## src/rtl/sample_feeder_if.sv

```systemverilog
// sample_feeder_if: source/serializer side of the I2S sample FIFO.
interface sample_feeder_if #(parameter int DEPTH = 8, parameter int WIDTH = 16);
  localparam int LW = $clog2(DEPTH) + 1;
  logic [WIDTH-1:0] in_data;
  logic in_valid;
  logic in_ready;
  logic load;
  logic [WIDTH-1:0] out_data;
  logic out_chan;
  logic underrun;
  logic [7:0] underrun_count;
  logic [LW-1:0] level;
  logic empty;
  logic full;
  modport master (
    output in_data, in_valid, load,
    input in_ready, out_data, out_chan, underrun, underrun_count, level, empty, full
  );
  modport slave (
    input in_data, in_valid, load,
    output in_ready, out_data, out_chan, underrun, underrun_count, level, empty, full
  );
endinterface

```

## src/rtl/sample_feeder.sv

```systemverilog
// sample_feeder: sample FIFO feeding the I2S serializer; registered output word,
// muted word on underrun, and an L/R tag that advances on every load.
module sample_feeder #(parameter int DEPTH = 8, parameter int WIDTH = 16) (
  input logic clk,
  input logic rst,
  sample_feeder_if.slave bus
);
  localparam int AW = $clog2(DEPTH);
  localparam logic [AW:0] depth_l = (AW+1)'(DEPTH);
  logic [WIDTH-1:0] mem [DEPTH];
  logic [AW-1:0] wp, rp;
  logic [AW:0] lvl;
  logic full, empty, push, pop;
  assign full = lvl == depth_l;
  assign empty = lvl == '0;
  assign push = bus.in_valid && !full;
  assign pop = bus.load && !empty;
  assign bus.full = full;
  assign bus.empty = empty;
  assign bus.in_ready = !full;
  assign bus.level = lvl;
  // storage is never reset; stale contents are unreachable once pointers clear
  always_ff @(posedge clk)
    if (push) mem[wp] <= bus.in_data;
  always_ff @(posedge clk or posedge rst) begin
    if (rst) begin
      wp <= '0;
      rp <= '0;
      lvl <= '0;
      bus.out_data <= '0;
      bus.out_chan <= 1'b0;
      bus.underrun <= 1'b0;
      bus.underrun_count <= '0;
    end else begin
      if (push) wp <= wp + 1'b1;
      if (pop) rp <= rp + 1'b1;
      lvl <= (push && !pop) ? lvl + 1'b1 : (pop && !push) ? lvl - 1'b1 : lvl;
      bus.underrun <= bus.load && empty;
      if (bus.load) begin
        bus.out_data <= empty ? '0 : mem[rp];
        bus.out_chan <= !bus.out_chan;
      end
      if (bus.load && empty && bus.underrun_count != 8'hff) bus.underrun_count <= bus.underrun_count + 1'b1;
    end
  end
endmodule

```

## src/flat_wrapper.sv

```systemverilog
// flat-port wrapper written by rule: the top's interface ports become plain ports
module sample_feeder_flat 
#(parameter int DEPTH = 8, parameter int WIDTH = 16)
  (clk, rst, bus_in_data, bus_in_valid, bus_load, bus_in_ready, bus_out_data, bus_out_chan, bus_underrun, bus_underrun_count, bus_level, bus_empty, bus_full);
  sample_feeder_if #(.DEPTH(DEPTH), .WIDTH(WIDTH)) bus_i ();
  input logic clk;
  input logic rst;
  input wire logic [$bits(bus_i.in_data)-1:0] bus_in_data;
  input wire logic [$bits(bus_i.in_valid)-1:0] bus_in_valid;
  input wire logic [$bits(bus_i.load)-1:0] bus_load;
  output wire logic [$bits(bus_i.in_ready)-1:0] bus_in_ready;
  output wire logic [$bits(bus_i.out_data)-1:0] bus_out_data;
  output wire logic [$bits(bus_i.out_chan)-1:0] bus_out_chan;
  output wire logic [$bits(bus_i.underrun)-1:0] bus_underrun;
  output wire logic [$bits(bus_i.underrun_count)-1:0] bus_underrun_count;
  output wire logic [$bits(bus_i.level)-1:0] bus_level;
  output wire logic [$bits(bus_i.empty)-1:0] bus_empty;
  output wire logic [$bits(bus_i.full)-1:0] bus_full;
  assign bus_i.in_data = bus_in_data;
  assign bus_i.in_valid = bus_in_valid;
  assign bus_i.load = bus_load;
  assign bus_in_ready = bus_i.in_ready;
  assign bus_out_data = bus_i.out_data;
  assign bus_out_chan = bus_i.out_chan;
  assign bus_underrun = bus_i.underrun;
  assign bus_underrun_count = bus_i.underrun_count;
  assign bus_level = bus_i.level;
  assign bus_empty = bus_i.empty;
  assign bus_full = bus_i.full;
  sample_feeder #(.DEPTH(DEPTH), .WIDTH(WIDTH)) u_core (.clk(clk), .rst(rst), .bus(bus_i));
endmodule
```

## config.mk

```make
export PLATFORM = ihp-sg13g2
export DESIGN_NAME = sample_feeder_flat
export DESIGN_NICKNAME = d
export VERILOG_FILES = /design/src/rtl/sample_feeder_if.sv /design/src/rtl/sample_feeder.sv /design/src/flat_wrapper.sv
export SDC_FILE = /design/constraint.sdc
export NUM_CORES = 1
export LEC_CHECK = 0
export BUFFER_PORTS_ARGS = -buffer_cell sg13g2_buf_2
export CELL_PAD_IN_SITES_DETAIL_PLACEMENT = 1
export CELL_PAD_IN_SITES_GLOBAL_PLACEMENT = 1
export CORE_UTILIZATION = 55
export CTS_CLUSTER_DIAMETER = 50
export DETAILED_ROUTE_END_ITERATION = 7
export PLACE_DENSITY_LB_ADDON = 0.1
export RECOVER_POWER = 50
export SKIP_LAST_GASP = 1
export SLEW_MARGIN = 20
export SYNTH_ARGS = -nofsm -noshare
export SYNTH_HDL_FRONTEND = slang
export SYNTH_SLANG_ARGS = --single-unit
```

## constraint.sdc

```tcl
create_clock -name clk -period 2.22 [get_ports clk]
set_clock_uncertainty 0.05 [all_clocks]
set_input_delay 0.333 -clock clk [delete_from_list [all_inputs] [get_ports clk]]
set_output_delay 0.333 -clock clk [all_outputs]
set_load 0.005 [all_outputs]
```

After elaboration in Yosys (flattened, before gate mapping). Memories as Yosys holds them, arrays and structs flattened. Index checks and enable logic that the tools add are counted.

Input port bits: 20. Bits in writable memories: 128. Bits in read-only memories: 0. Memories kept: 1. Logic and storage cells: 33. Output and inout port bits: 33. Bits in latches: 0. Bits in registers: 36.

Magnitude comparators: 0. Multiplexer cells: 5. Reduce and logical (&&, ||, !) cells: 13. Multipliers: 0. Shift operators: 0. Equality and inequality tests: 2. Bitwise gates (word level): 0. Add/sub/neg operators: 5. Div/mod/pow operators: 0.

Memory list: u_core.mem (words 8, bits a word 16, read ports 1, clocked after Yosys merged registers in 0, wr ports 1, line sample_feeder.sv:10) `logic [WIDTH-1:0] mem [DEPTH];`.

Operator list (number): $mux W16 (1); $add A8 B1 Y8 const B (1); $mux W4 (2); $ne A8 B8 Y1 const B (1); $add A3 B1 Y3 const B (2); $logic_and A1 B1 Y1 (6); $logic_not A1 Y1 (5); $add A4 B1 Y4 const B (1); $eq A4 B4 Y1 const B (1); $logic_not A4 Y1 (1); $sub A4 B1 Y4 const B (1); $mux W1 (2); $reduce_bool A2 Y1 (1).

Longest topological paths before layout. Gate-level depths: netlist of run 1.

Word-level depth: 7. Mapped depth: 8. Mapped depth without buffers: 4.

Worst setup path before layout of run 1. Ideal clock, no wire load.

Kind: flip-flop to flip-flop. From: register u_core.lvl[3] (netlist: u_core.bus.level[3]). To: memory u_core.mem[1][0]. Required time: 2048 ps. Slack: 1023 ps. Period minus slack after synthesis: 1197 ps. Arrival time: 1025 ps. Path buffers: 4. Stages on the path, launching flop included: 9. Library setup time: 122 ps. Cell sequence: dfrbpq_1 > buf_8 > nor2b_2 > a21o_1 > buf_4 > nor4_2 > buf_4 > buf_8 > mux2_1.

Word-level cells in the longest chain between the ends: 5.

RTL lines: from (decl) (line sample_feeder.sv:12) `logic [AW:0] lvl;`; from (signal assigned) (line sample_feeder.sv:37) `lvl <= (push && !pop) ? lvl + 1'b1 : (pop && !push) ? lvl - 1'b1 : lvl;`; $eq A4 B4 Y1 (line sample_feeder.sv:14) `assign full = lvl == depth_l;`; $logic_not A1 Y1 (line sample_feeder.sv:16) `assign push = bus.in_valid && !full;`; $logic_and A1 B1 Y1 (line sample_feeder.sv:16); $mux W1 (line sample_feeder.sv:24) `if (push) mem[wp] <= bus.in_data;`; $mux W1 (not written as such) (line sample_feeder.sv:24); to (decl) (line sample_feeder.sv:10).

Every way passes these cells.

Worst setup path after layout of run 1.
From: register u_core.lvl[2] (netlist: u_core.bus.level[2]). To: memory u_core.mem[6][8].

The elaborated chain is that of the path after synthesis.

==> results of run 1 <==
-- layer usage --
| metal | global-route usage, % | vias up | share of wire [%] |
|---|---|---|---|
| Metal2 | 24.4 | 2432 | 55 |
| Metal4 | 0 | 0 | 1.6 |
| Metal5 | 0 | - | 0 |
| Metal3 | 14.5 | 56 | 43 |
| Metal1 | - | 2640 | - |
-- worst max-delay path, cell delays in order (launching register included) --
cell and delay [ns]:
sg13g2_dfrbpq_1 0.26, sg13g2_nor2_1 0.13, sg13g2_a21o_1 0.20, sg13g2_nor4_1 0.62, sg13g2_buf_1 0.31, sg13g2_mux2_1 0.20
-- metrics by stage --
step                utilization [%]  instance area (um2)
global route                   67.1                16600
detailed placement             61.4                15200
global placement               61.4                15200
floorplan                         -                15000
CTS                            67.6                16700
finish                         67.1                16600
-- cells in the final DEF, fill, tap and decap left out, types with 23 or more instances in the layout --
cell type        synthesis  routed
sg13g2_buf_1            26      89
sg13g2_buf_8            14      33
sg13g2_dfrbpq_1        164     164
sg13g2_inv_1            25      29
sg13g2_mux2_1          132     132
sg13g2_nand2_1          41      41
sg13g2_nand2b_1         41      41
sg13g2_nand3_1          39      39
sg13g2_nand4_1          25      25
sg13g2_o21ai_1          23      23
sg13g2_tiehi             1     128
-- flip-flops by register name (all words and copies together) (netlist names) --
name / flops
u_core.bus.level: 4
u_core.bus.out_chan: 1
u_core.bus.out_data: 16
u_core.bus.underrun: 1
u_core.bus.underrun_count: 8
u_core.mem: 128
u_core.rp: 3
u_core.wp: 3
-- cell usage after synthesis, types with 6 or more instances --
cell,count,share of area [%]
sg13g2_o21ai_1,23,1.5
sg13g2_nor2_1,6,0.31
sg13g2_mux2_1,132,17
sg13g2_mux4_1,16,4.3
sg13g2_nand4_1,25,1.9
sg13g2_buf_1,26,1.3
sg13g2_nand2_1,41,2.1
sg13g2_inv_1,25,0.97
sg13g2_buf_8,14,2.3
sg13g2_buf_2,12,0.77
sg13g2_nand2b_1,41,2.6
sg13g2_nand3_1,39,2.5
sg13g2_dfrbpq_1,164,57
sg13g2_xnor2_1,8,0.83
sg13g2_buf_4,7,0.72
sg13g2_or2_1,13,0.84
-- final cells by class --
cell class | instances | share of cell area [%]
inverter | 25 | 0.821
sequential | 164 | 48.5
timing repair buffer | 111 | 5.10
multi-input combinational | 372 | 30.8
clock inverter | 4 | 0.131
tie | 128 | 5.60
clock buffer | 49 | 9.08
-- cell families after synthesis --
| group | share of synthesized area (%) |
|---|---|
| multiplexers | 21.4 |
| flip-flops | 57.1 |
| buffers and inverters | 6.15 |
| AO/OA/AOI/OAI | 2.10 |
| AND/OR/NAND/NOR | 12.1 |
| XOR/XNOR | 1.13 |
| other | 0.0516 |
-- final timing paths --
check                      slack (ns)             endpoint
max in group asynchronous        1.25         u_core.rp[0]
min in group asynchronous        0.27  u_core.bus.out_chan
max reg2reg                      0.32     u_core.mem[6][8]
min reg2reg                      0.23  u_core.bus.out_chan
min                              0.09  u_core.bus.level[3]
max                              0.32     u_core.mem[6][8]
-- power breakdown --
part           internal (uW)  switching (uW)
Sequential              5960             600
Clock                   2140             975
Combinational           1650            1250
==> impl_metrics.prom, run 1 <==
# TYPE chip_impl_metric gauge
chip_impl_info{name="outcome",value="finished with violations"} 1
chip_impl_info{name="failed_checks",value="max-fanout violations"} 1
chip_impl_metric{name="finish.cell_count_without_fillers",unit=""} 853
chip_impl_info{name="critPathKind",value="reg -> reg"} 1
chip_impl_metric{name="post-dp-hpwl",unit="mm"} 19.2
chip_impl_metric{name="post_cts_resize_count",unit=""} 0
chip_impl_metric{name="seq_cells_post_synth",unit=""} 164
chip_impl_metric{name="first_pass_iters",unit=""} 4
chip_impl_metric{name="syn_to_final_growth",unit="%"} 17.8
chip_impl_metric{name="worstPathMaxFanout",unit=""} 7
chip_impl_metric{name="placement.setup.worst_slack",unit="ns"} 0.478
chip_impl_metric{name="multi_input_area",unit="mm2"} 0.00510
chip_impl_metric{name="post_synth_instance_area",unit="mm2"} 0.0141
chip_impl_metric{name="design.die.area",unit="mm2"} 0.0380
chip_impl_metric{name="timing.critical_path.arrival",unit="ns"} 2.10
chip_impl_metric{name="synth-warning-count",unit=""} 1
chip_impl_metric{name="die_x",unit="um"} 195
chip_impl_metric{name="final_layout_size_suffix_gt1_share",unit="%"} 8.56
chip_impl_metric{name="layout.filler_cells",unit=""} 1428
chip_impl_metric{name="worst_ep_required_time",unit="ns"} 2.42
chip_impl_metric{name="layout_setup_ws",unit="ns"} 0.316
chip_impl_metric{name="numCtsBuffers",unit=""} 49
chip_impl_info{name="timing.hold.worst.start",value="bus_load"} 1
chip_impl_metric{name="irDropWorstVdd",unit="mV"} 28.0
chip_impl_metric{name="worst_slew_margin_rel",unit="%"} 68.9
chip_impl_metric{name="p_leak",unit="uW"} 0.537
chip_impl_metric{name="whs",unit="ns"} 0.0897
chip_impl_metric{name="netlist_instances",unit=""} 621
chip_impl_metric{name="number_of_antenna_violations_at_the_first_check_in_global_routing",unit=""} 0
chip_impl_info{name="setup.worst_path.end_class",value="flip-flop"} 1
chip_impl_metric{name="starting_density",unit="%"} 57.0
chip_impl_metric{name="metal3_wirelength",unit="mm"} 11.4
chip_impl_metric{name="well_tap_count",unit=""} 0
chip_impl_metric{name="core_footprint",unit="mm2"} 0.0247
chip_impl_metric{name="period_needed",unit="ns"} 1.90
chip_impl_metric{name="clk_latency",unit="ns"} 0.37
chip_impl_info{name="rsz0062_at_grt",value="false"} 1
chip_impl_metric{name="grt_pass1_wl",unit="mm"} 41.1
chip_impl_metric{name="ant_nets",unit=""} 0
chip_impl_metric{name="boundaryPins",unit=""} 53
chip_impl_metric{name="clkTransAtPathRegs",unit="ns"} 0.03
chip_impl_metric{name="design.final.nets",unit=""} 871
chip_impl_info{name="nature_of_the_critical_path_startpoint",value="flip-flop"} 1
chip_impl_metric{name="setup_viol",unit=""} 0
chip_impl_metric{name="finalMaxSlewViolations",unit=""} 0
chip_impl_metric{name="drc_errors",unit=""} 0
chip_impl_info{name="synth_top_flop_cell",value="sg13g2_dfrbpq_1"} 1
chip_impl_metric{name="overall_fraction_of_global_route_tracks_in_use",unit="%"} 9.44
chip_impl_metric{name="timing.reg2reg.worst_path_depth",unit=""} 5
chip_impl_metric{name="cts_max_level",unit=""} 5
chip_impl_metric{name="dp.cells",unit=""} 800
chip_impl_metric{name="hold_path_depth",unit=""} 2
chip_impl_metric{name="fin_tns_setup",unit="ns"} 0
chip_impl_metric{name="globalRouteOverflowTotal",unit=""} 0
chip_impl_metric{name="postSynthAreaPerCell",unit="um2"} 22.7
chip_impl_metric{name="max_freq",unit="GHz"} 0.525
chip_impl_info{name="hold_path.class",value="in -> reg"} 1
chip_impl_metric{name="number_of_global_route_vias_before_repair",unit=""} 5585
chip_impl_metric{name="drt-metal2-wl",unit="mm"} 14.6
chip_impl_info{name="clk_tree_root_cell",value="sg13g2_buf_8"} 1
chip_impl_metric{name="hold_buffers",unit=""} 0
chip_impl_metric{name="cts_buffer_depth",unit=""} 3
chip_impl_metric{name="fp.dieH",unit="um"} 195
chip_impl_metric{name="number_of_max_fanout_violations_in_the_final_report",unit=""} 1
chip_impl_metric{name="cts_num_sinks",unit=""} 164
chip_impl_metric{name="drv_cap",unit=""} 0
chip_impl_metric{name="design_power_total",unit="uW"} 12600
chip_impl_metric{name="vias_per_cell",unit=""} 6.01
chip_impl_metric{name="final.period_utilization",unit="%"} 85.8
chip_impl_metric{name="numPortBuffers",unit=""} 52
chip_impl_metric{name="num_vias",unit=""} 5128
chip_impl_metric{name="final_hold_viol_count",unit=""} 0
chip_impl_metric{name="tightest_slew",unit="ns"} 0.781
chip_impl_info{name="reg2reg_from",value="u_core.bus.level[2]"} 1
chip_impl_metric{name="finalWirelength",unit="mm"} 26.4
chip_impl_metric{name="power_density",unit="mW/mm2"} 759
chip_impl_metric{name="regArea",unit="mm2"} 0.00803
chip_impl_metric{name="antenna-diode-count",unit=""} 0
chip_impl_metric{name="cts_setup_buffers",unit=""} 0
chip_impl_metric{name="post_synth_num_cell_types",unit=""} 29
chip_impl_info{name="startpoint",value="u_core.bus.level[2]"} 1
chip_impl_metric{name="metal4_length",unit="um"} 421
chip_impl_metric{name="yosysSeqAreaShare",unit="%"} 57.1
chip_impl_metric{name="wl_per_cell",unit="um"} 31.0
chip_impl_metric{name="place.gp.congestion",unit=""} 0.529
chip_impl_metric{name="grt_start_max_net_pins",unit=""} 17
chip_impl_metric{name="first_iter_violations",unit=""} 184
chip_impl_metric{name="core.rowCount",unit=""} 41
chip_impl_info{name="cts_tree",value="done"} 1
Power figures use the tool's default switching activity.
==> run 2: changes to the inputs <==
- CTS_CLUSTER_SIZE: unset -> 4
- RECOVER_POWER: 50 -> unset
- REMOVE_ABC_BUFFERS: unset -> 1
==> run 2 against run 1 <==
Utilization rose by 0.33 points. Register-to-register slack improved by 0.34 ns. Sequential cell count did not move. Clock power barely moved. Largest cell class unchanged. Critical path type unchanged. Largest power group unchanged. Critical endpoint is now u_core.mem[6][10]. The flow still finishes with violations (max-fanout violations).
==> impl_metrics.prom, run 2 (same netlist as run 1, synthesis figures left out) <==
# TYPE chip_impl_metric gauge
chip_impl_info{name="outcome",value="finished with violations"} 1
chip_impl_info{name="failed_checks",value="max-fanout violations"} 1
chip_impl_metric{name="finish.cell_count_without_fillers",unit=""} 848
chip_impl_metric{name="starting_density",unit="%"} 57.0
chip_impl_metric{name="worst_slew_margin_rel",unit="%"} 83.9
chip_impl_metric{name="cts_setup_buffers",unit=""} 0
chip_impl_info{name="hold_path.class",value="in -> reg"} 1
chip_impl_info{name="layout_commonest_cell",value="sg13g2_dfrbpq_1"} 1
chip_impl_metric{name="dp.cells",unit=""} 795
chip_impl_metric{name="die_x",unit="um"} 195
chip_impl_metric{name="layout.core_utilization",unit="%"} 67.4
chip_impl_metric{name="overall_fraction_of_global_route_tracks_in_use",unit="%"} 9.49
chip_impl_info{name="rsz0062_at_grt",value="false"} 1
chip_impl_info{name="critical_path.top_delay_family",value="simple AND/OR/NAND/NOR gates"} 1
chip_impl_metric{name="tightest_slew",unit="ns"} 0.403
chip_impl_metric{name="crit_cells",unit=""} 5
chip_impl_info{name="regMostFlops",value="u_core.mem"} 1
chip_impl_metric{name="finalMaxSlewViolations",unit=""} 0
chip_impl_metric{name="grt_pass1_wl",unit="mm"} 41.3
chip_impl_metric{name="post_cts_resize_count",unit=""} 0
chip_impl_metric{name="well_tap_count",unit=""} 0
chip_impl_metric{name="num_vias",unit=""} 5117
chip_impl_metric{name="worstPathMaxFanout",unit=""} 7
chip_impl_metric{name="worst_ep_required_time",unit="ns"} 2.42
chip_impl_metric{name="timing.critical_path.arrival",unit="ns"} 1.76
chip_impl_metric{name="first_pass_iters",unit=""} 4
chip_impl_metric{name="largest_reg_flops",unit=""} 128
chip_impl_info{name="reg_top3",value="u_core.mem x128, u_core.bus.out_data x16, u_core.bus.underrun_count x8"} 1
chip_impl_metric{name="ant_nets",unit=""} 0
chip_impl_metric{name="clkTransAtPathRegs",unit="ns"} 0.03
chip_impl_metric{name="hold_path_depth",unit=""} 2
chip_impl_info{name="critPathKind",value="reg -> reg"} 1
chip_impl_metric{name="p_leak",unit="uW"} 0.543
chip_impl_metric{name="final_hold_viol_count",unit=""} 0
chip_impl_info{name="crit_slowest_cell",value="sg13g2_nor4_2"} 1
chip_impl_info{name="mostFrequentLayoutCells",value="sg13g2_dfrbpq_1, sg13g2_mux2_1, sg13g2_tiehi"} 1
chip_impl_metric{name="grt_start_max_net_pins",unit=""} 17
chip_impl_metric{name="drc_errors",unit=""} 0
chip_impl_info{name="setup.worst_path.end_class",value="flip-flop"} 1
chip_impl_metric{name="place.gp.congestion",unit=""} 0.494
chip_impl_metric{name="hold_buffers",unit=""} 0
chip_impl_metric{name="design_power_total",unit="uW"} 12600
chip_impl_metric{name="antenna-diode-count",unit=""} 0
chip_impl_metric{name="timing.reg2reg.worst_path_depth",unit=""} 5
chip_impl_metric{name="boundaryPins",unit=""} 53
chip_impl_metric{name="crit_path_max_incr_delay",unit="ns"} 0.35
chip_impl_metric{name="numCtsBuffers",unit=""} 49
chip_impl_metric{name="number_of_antenna_violations_at_the_first_check_in_global_routing",unit=""} 0
chip_impl_metric{name="period_needed",unit="ns"} 1.56
chip_impl_metric{name="cts_max_level",unit=""} 5
chip_impl_metric{name="placement.setup.worst_slack",unit="ns"} 0.550
chip_impl_metric{name="power_density",unit="mW/mm2"} 758
chip_impl_metric{name="design.die.area",unit="mm2"} 0.0380
chip_impl_metric{name="number_of_max_fanout_violations_in_the_final_report",unit=""} 1
chip_impl_metric{name="final.period_utilization",unit="%"} 70.3
chip_impl_metric{name="irDropWorstVdd",unit="mV"} 11.3
chip_impl_metric{name="clk_latency",unit="ns"} 0.37
chip_impl_metric{name="max_freq",unit="GHz"} 0.641
chip_impl_metric{name="drv_cap",unit=""} 0
chip_impl_info{name="nature_of_the_critical_path_startpoint",value="flip-flop"} 1
chip_impl_metric{name="setup_viol",unit=""} 0
chip_impl_metric{name="core_footprint",unit="mm2"} 0.0247
chip_impl_metric{name="globalRouteOverflowTotal",unit=""} 0
chip_impl_info{name="clk_tree_root_cell",value="sg13g2_buf_8"} 1
chip_impl_metric{name="post-dp-hpwl",unit="mm"} 18.8
chip_impl_metric{name="finalWirelength",unit="mm"} 26.5
chip_impl_metric{name="final_layout_size_suffix_gt1_share",unit="%"} 13.2
chip_impl_metric{name="fp.dieH",unit="um"} 195
chip_impl_metric{name="vias_per_cell",unit=""} 6.03
chip_impl_metric{name="core.rowCount",unit=""} 41
chip_impl_metric{name="number_of_global_route_vias_before_repair",unit=""} 5667
chip_impl_metric{name="first_iter_violations",unit=""} 253
chip_impl_metric{name="rrSetupSlack",unit="ns"} 0.66
chip_impl_info{name="cts_tree",value="done"} 1
chip_impl_metric{name="syn_to_final_growth",unit="%"} 18.4
chip_impl_metric{name="critical_path_buf_inv_count",unit=""} 1
chip_impl_metric{name="cts_num_sinks",unit=""} 164
chip_impl_metric{name="design.final.nets",unit=""} 866
chip_impl_metric{name="numPortBuffers",unit=""} 52
chip_impl_metric{name="wl_per_cell",unit="um"} 31.3
chip_impl_metric{name="fin_tns_setup",unit="ns"} 0
chip_impl_metric{name="cts_buffer_depth",unit=""} 3
chip_impl_info{name="cells_traversed_along_the_worst_timing_path",value="nor2_2 -> a21o_1 -> nor4_2 -> buf_1 -> mux2_1"} 1
chip_impl_metric{name="layout_setup_ws",unit="ns"} 0.659
## run 2: final cells by class
class | instances | area, um2
clock buffer | 49 | 1500
sequential | 164 | 8030
inverter | 25 | 136
tie | 128 | 929
clock inverter | 4 | 21.8
timing repair buffer | 106 | 867
multi-input combinational | 372 | 5160
fill | 1377 | 8040
## run 2: per-layer routing
metal	up-vias	wire length, um	track usage [%]
Metal5	-	0	0
Metal4	0	363	0
Metal3	60	11900	15.0
Metal2	2435	14200	23.9
Metal1	2622	-	-
## run 2: path summary, 6_finish.rpt
kind,startpoint,to
setup / recovery,u_core.bus.level[2],u_core.mem[6][10]
hold / removal,bus_load,u_core.bus.out_chan
setup reg to reg,u_core.bus.level[2],u_core.mem[6][10]
hold reg to reg,u_core.bus.out_chan,u_core.bus.out_chan
max in group asynchronous,rst,u_core.bus.out_data[12]
min in group asynchronous,rst,u_core.bus.out_chan
## run 2: through the flow
stage	instance area, um2	hold slack [ns]
2_1_floorplan	14300	0.206
3_3_place_gp	15100	0.209
3_5_place_dp	15100	0.215
4_1_cts	16700	0.102
5_1_grt	16700	0.0954
6_report	16700	0.123
## run 2: where the power goes
group	switching [uW]	internal, uW	total, uW
Clock	982	2140	3120
Combinational	1270	1690	2960
Sequential	586	5960	6550
==> run 3: changes to the inputs <==
- CORE_UTILIZATION: 55 -> 51
- clock period: 2.22 -> 1.6 ns (I/O delays scaled with it)
==> run 3 against run 2 <==
The flow still finishes with violations (max-fanout violations). Utilization shrank 5.5 points. Critical endpoint is now u_core.bus.out_data[13]. Fmax grew 9.6%. Critical path depth grew 1. Routed wire length shrank 3.9%. Combinational power grew 39%. Sequential cell count is the same.
==> impl_metrics.prom, run 3 (same netlist as run 1, synthesis figures left out) <==
# TYPE chip_impl_metric gauge
chip_impl_metric{name="numCtsBuffers",unit=""} 49
chip_impl_metric{name="vias_per_cell",unit=""} 5.91
chip_impl_metric{name="overall_fraction_of_global_route_tracks_in_use",unit="%"} 8.72
chip_impl_metric{name="worst_ep_required_time",unit="ns"} 1.79
chip_impl_metric{name="finalWirelength",unit="mm"} 25.5
chip_impl_info{name="critPathMostFrequentCell",value="sg13g2_buf_1"} 1
chip_impl_info{name="reg_top3",value="u_core.mem x128, u_core.bus.out_data x16, u_core.bus.underrun_count x8"} 1
chip_impl_metric{name="design.die.area",unit="mm2"} 0.0404
chip_impl_metric{name="grt_pass1_wl",unit="mm"} 39.8
chip_impl_metric{name="layout_setup_ws",unit="ns"} 0.176
chip_impl_metric{name="clk_latency",unit="ns"} 0.37
chip_impl_metric{name="worst_slew_margin_rel",unit="%"} 85.9
chip_impl_metric{name="final_hold_viol_count",unit=""} 0
chip_impl_info{name="regMostFlops",value="u_core.mem"} 1
chip_impl_metric{name="cts_num_sinks",unit=""} 164
chip_impl_info{name="clk_tree_root_cell",value="sg13g2_buf_8"} 1
chip_impl_metric{name="layout.filler_cells",unit=""} 1549
chip_impl_info{name="nature_of_the_critical_path_startpoint",value="flip-flop"} 1
chip_impl_metric{name="worstPathMaxFanout",unit=""} 8
chip_impl_metric{name="grt_start_max_net_pins",unit=""} 17
chip_impl_metric{name="timing.critical_path.arrival",unit="ns"} 1.61
chip_impl_metric{name="final_layout_size_suffix_gt1_share",unit="%"} 14.2
chip_impl_metric{name="post-dp-hpwl",unit="mm"} 18.8
chip_impl_info{name="outcome",value="finished with violations"} 1
chip_impl_info{name="hold_path.class",value="in -> reg"} 1
chip_impl_metric{name="irDropWorstVdd",unit="mV"} 12.9
chip_impl_metric{name="starting_density",unit="%"} 52.3
chip_impl_metric{name="setup_viol",unit=""} 0
chip_impl_metric{name="num_vias",unit=""} 5006
chip_impl_metric{name="design_power_total",unit="uW"} 17500
chip_impl_metric{name="crit_path_max_incr_delay",unit="ns"} 0.29
chip_impl_info{name="cts_tree",value="done"} 1
chip_impl_metric{name="drv_cap",unit=""} 0
chip_impl_metric{name="first_iter_violations",unit=""} 236
chip_impl_metric{name="tightest_slew",unit="ns"} 0.355
chip_impl_metric{name="number_of_antenna_violations_at_the_first_check_in_global_routing",unit=""} 0
chip_impl_metric{name="number_of_global_route_vias_before_repair",unit=""} 5566
chip_impl_metric{name="cts_max_level",unit=""} 5
chip_impl_metric{name="drc_errors",unit=""} 0
chip_impl_metric{name="design.final.nets",unit=""} 865
chip_impl_metric{name="die_x",unit="um"} 201
chip_impl_metric{name="numPortBuffers",unit=""} 52
chip_impl_metric{name="boundaryPins",unit=""} 53
chip_impl_metric{name="first_pass_iters",unit=""} 4
chip_impl_metric{name="period_needed",unit="ns"} 1.42
chip_impl_info{name="critPathKind",value="reg -> reg"} 1
chip_impl_metric{name="final.period_utilization",unit="%"} 89.0
chip_impl_metric{name="antenna-diode-count",unit=""} 0
chip_impl_info{name="crit_slowest_cell",value="sg13g2_nor2_1"} 1
chip_impl_metric{name="clkTransAtPathRegs",unit="ns"} 0.02
chip_impl_info{name="failed_checks",value="max-fanout violations"} 1
chip_impl_info{name="rsz0062_at_grt",value="false"} 1
chip_impl_metric{name="core_footprint",unit="mm2"} 0.0269
chip_impl_info{name="setup.worst_path.end_class",value="flip-flop"} 1
chip_impl_metric{name="well_tap_count",unit=""} 0
chip_impl_metric{name="number_of_max_fanout_violations_in_the_final_report",unit=""} 1
chip_impl_metric{name="power_density",unit="mW/mm2"} 1050
chip_impl_metric{name="post_cts_resize_count",unit=""} 0
chip_impl_metric{name="place.gp.congestion",unit=""} 0.467
chip_impl_metric{name="cts_setup_buffers",unit=""} 0
chip_impl_info{name="mostFrequentLayoutCells",value="sg13g2_dfrbpq_1, sg13g2_mux2_1, sg13g2_tiehi"} 1
chip_impl_metric{name="largest_reg_flops",unit=""} 128
chip_impl_metric{name="hold_buffers",unit=""} 0
chip_impl_metric{name="core.rowCount",unit=""} 43
chip_impl_metric{name="ant_nets",unit=""} 0
chip_impl_metric{name="syn_to_final_growth",unit="%"} 18.5
chip_impl_metric{name="p_leak",unit="uW"} 0.683
chip_impl_metric{name="fp.dieH",unit="um"} 201
chip_impl_metric{name="cts_buffer_depth",unit=""} 3
chip_impl_info{name="layout_commonest_cell",value="sg13g2_dfrbpq_1"} 1
chip_impl_metric{name="placement.setup.worst_slack",unit="ns"} 0.131
chip_impl_info{name="cells_traversed_along_the_worst_timing_path",value="buf_1 -> nor4_2 -> nor2_1 -> buf_1 -> nand4_1 -> o21ai_1"} 1
chip_impl_metric{name="wl_per_cell",unit="um"} 30.1
chip_impl_metric{name="max_freq",unit="GHz"} 0.702
chip_impl_metric{name="finalMaxSlewViolations",unit=""} 0
chip_impl_metric{name="globalRouteOverflowTotal",unit=""} 0
## run 3: critical path: cells and delay by family (launching register included)
kind | cells | cell delay [ns]
AO/OA/AOI/OAI | 1 | 0.07
buffers and inverters | 2 | 0.40
flip-flops | 1 | 0.17
AND/OR/NAND/NOR | 3 | 0.60
## run 3: report_power, final
group	switching, uW	internal (uW)
Sequential	787	8270
Clock	1350	2970
Combinational	1750	2360
Total	3890	13600
## run 3: layout make-up
class / instances / area [um2] / area share, %
Timing Repair Buffer: 105 / 880 / 5.28
Inverter: 25 / 136 / 0.816
Clock inverter: 4 / 21.8 / 0.131
Multi-Input combinational cell: 372 / 5160 / 31.0
Tie cell: 128 / 929 / 5.57
Sequential cell: 164 / 8030 / 48.2
Clock buffer: 49 / 1500 / 9.02
## run 3: per-layer routing
metal	vias up	wire length (um)	global-route usage [%]
Metal4	0	184	0
Metal2	2360	14100	21.9
Metal1	2616	-	-
Metal3	30	11200	13.8
Metal5	-	0	0
## run 3: through the flow
step	hold WS [ns]	TNS, ns	util (%)	cells	cell area (um2)
floorplan	0.206	-9.38	-	689	14300
global placement	0.208	0	56.3	794	15100
detailed placement	0.213	0	56.3	794	15100
CTS	0.00754	0	61.9	847	16700
global route	0.0209	0	61.9	847	16700
finish	0.0285	0	61.9	847	16700
## run 3: worst paths after layout
path | startpoint | endpoint | slack [ns] | cells after the start
min | bus_load | u_core.bus.out_data[1] | 0.03 | 2
min reg2reg | u_core.bus.out_chan | u_core.bus.out_chan | 0.22 | 1
max in group asynchronous | rst | u_core.bus.level[1] | 0.95 | 3
min in group asynchronous | rst | u_core.bus.underrun_count[7] | 0.22 | 2
max reg2reg | u_core.bus.level[3] | u_core.bus.out_data[13] | 0.18 | 6
max | u_core.bus.level[3] | u_core.bus.out_data[13] | 0.18 | 6
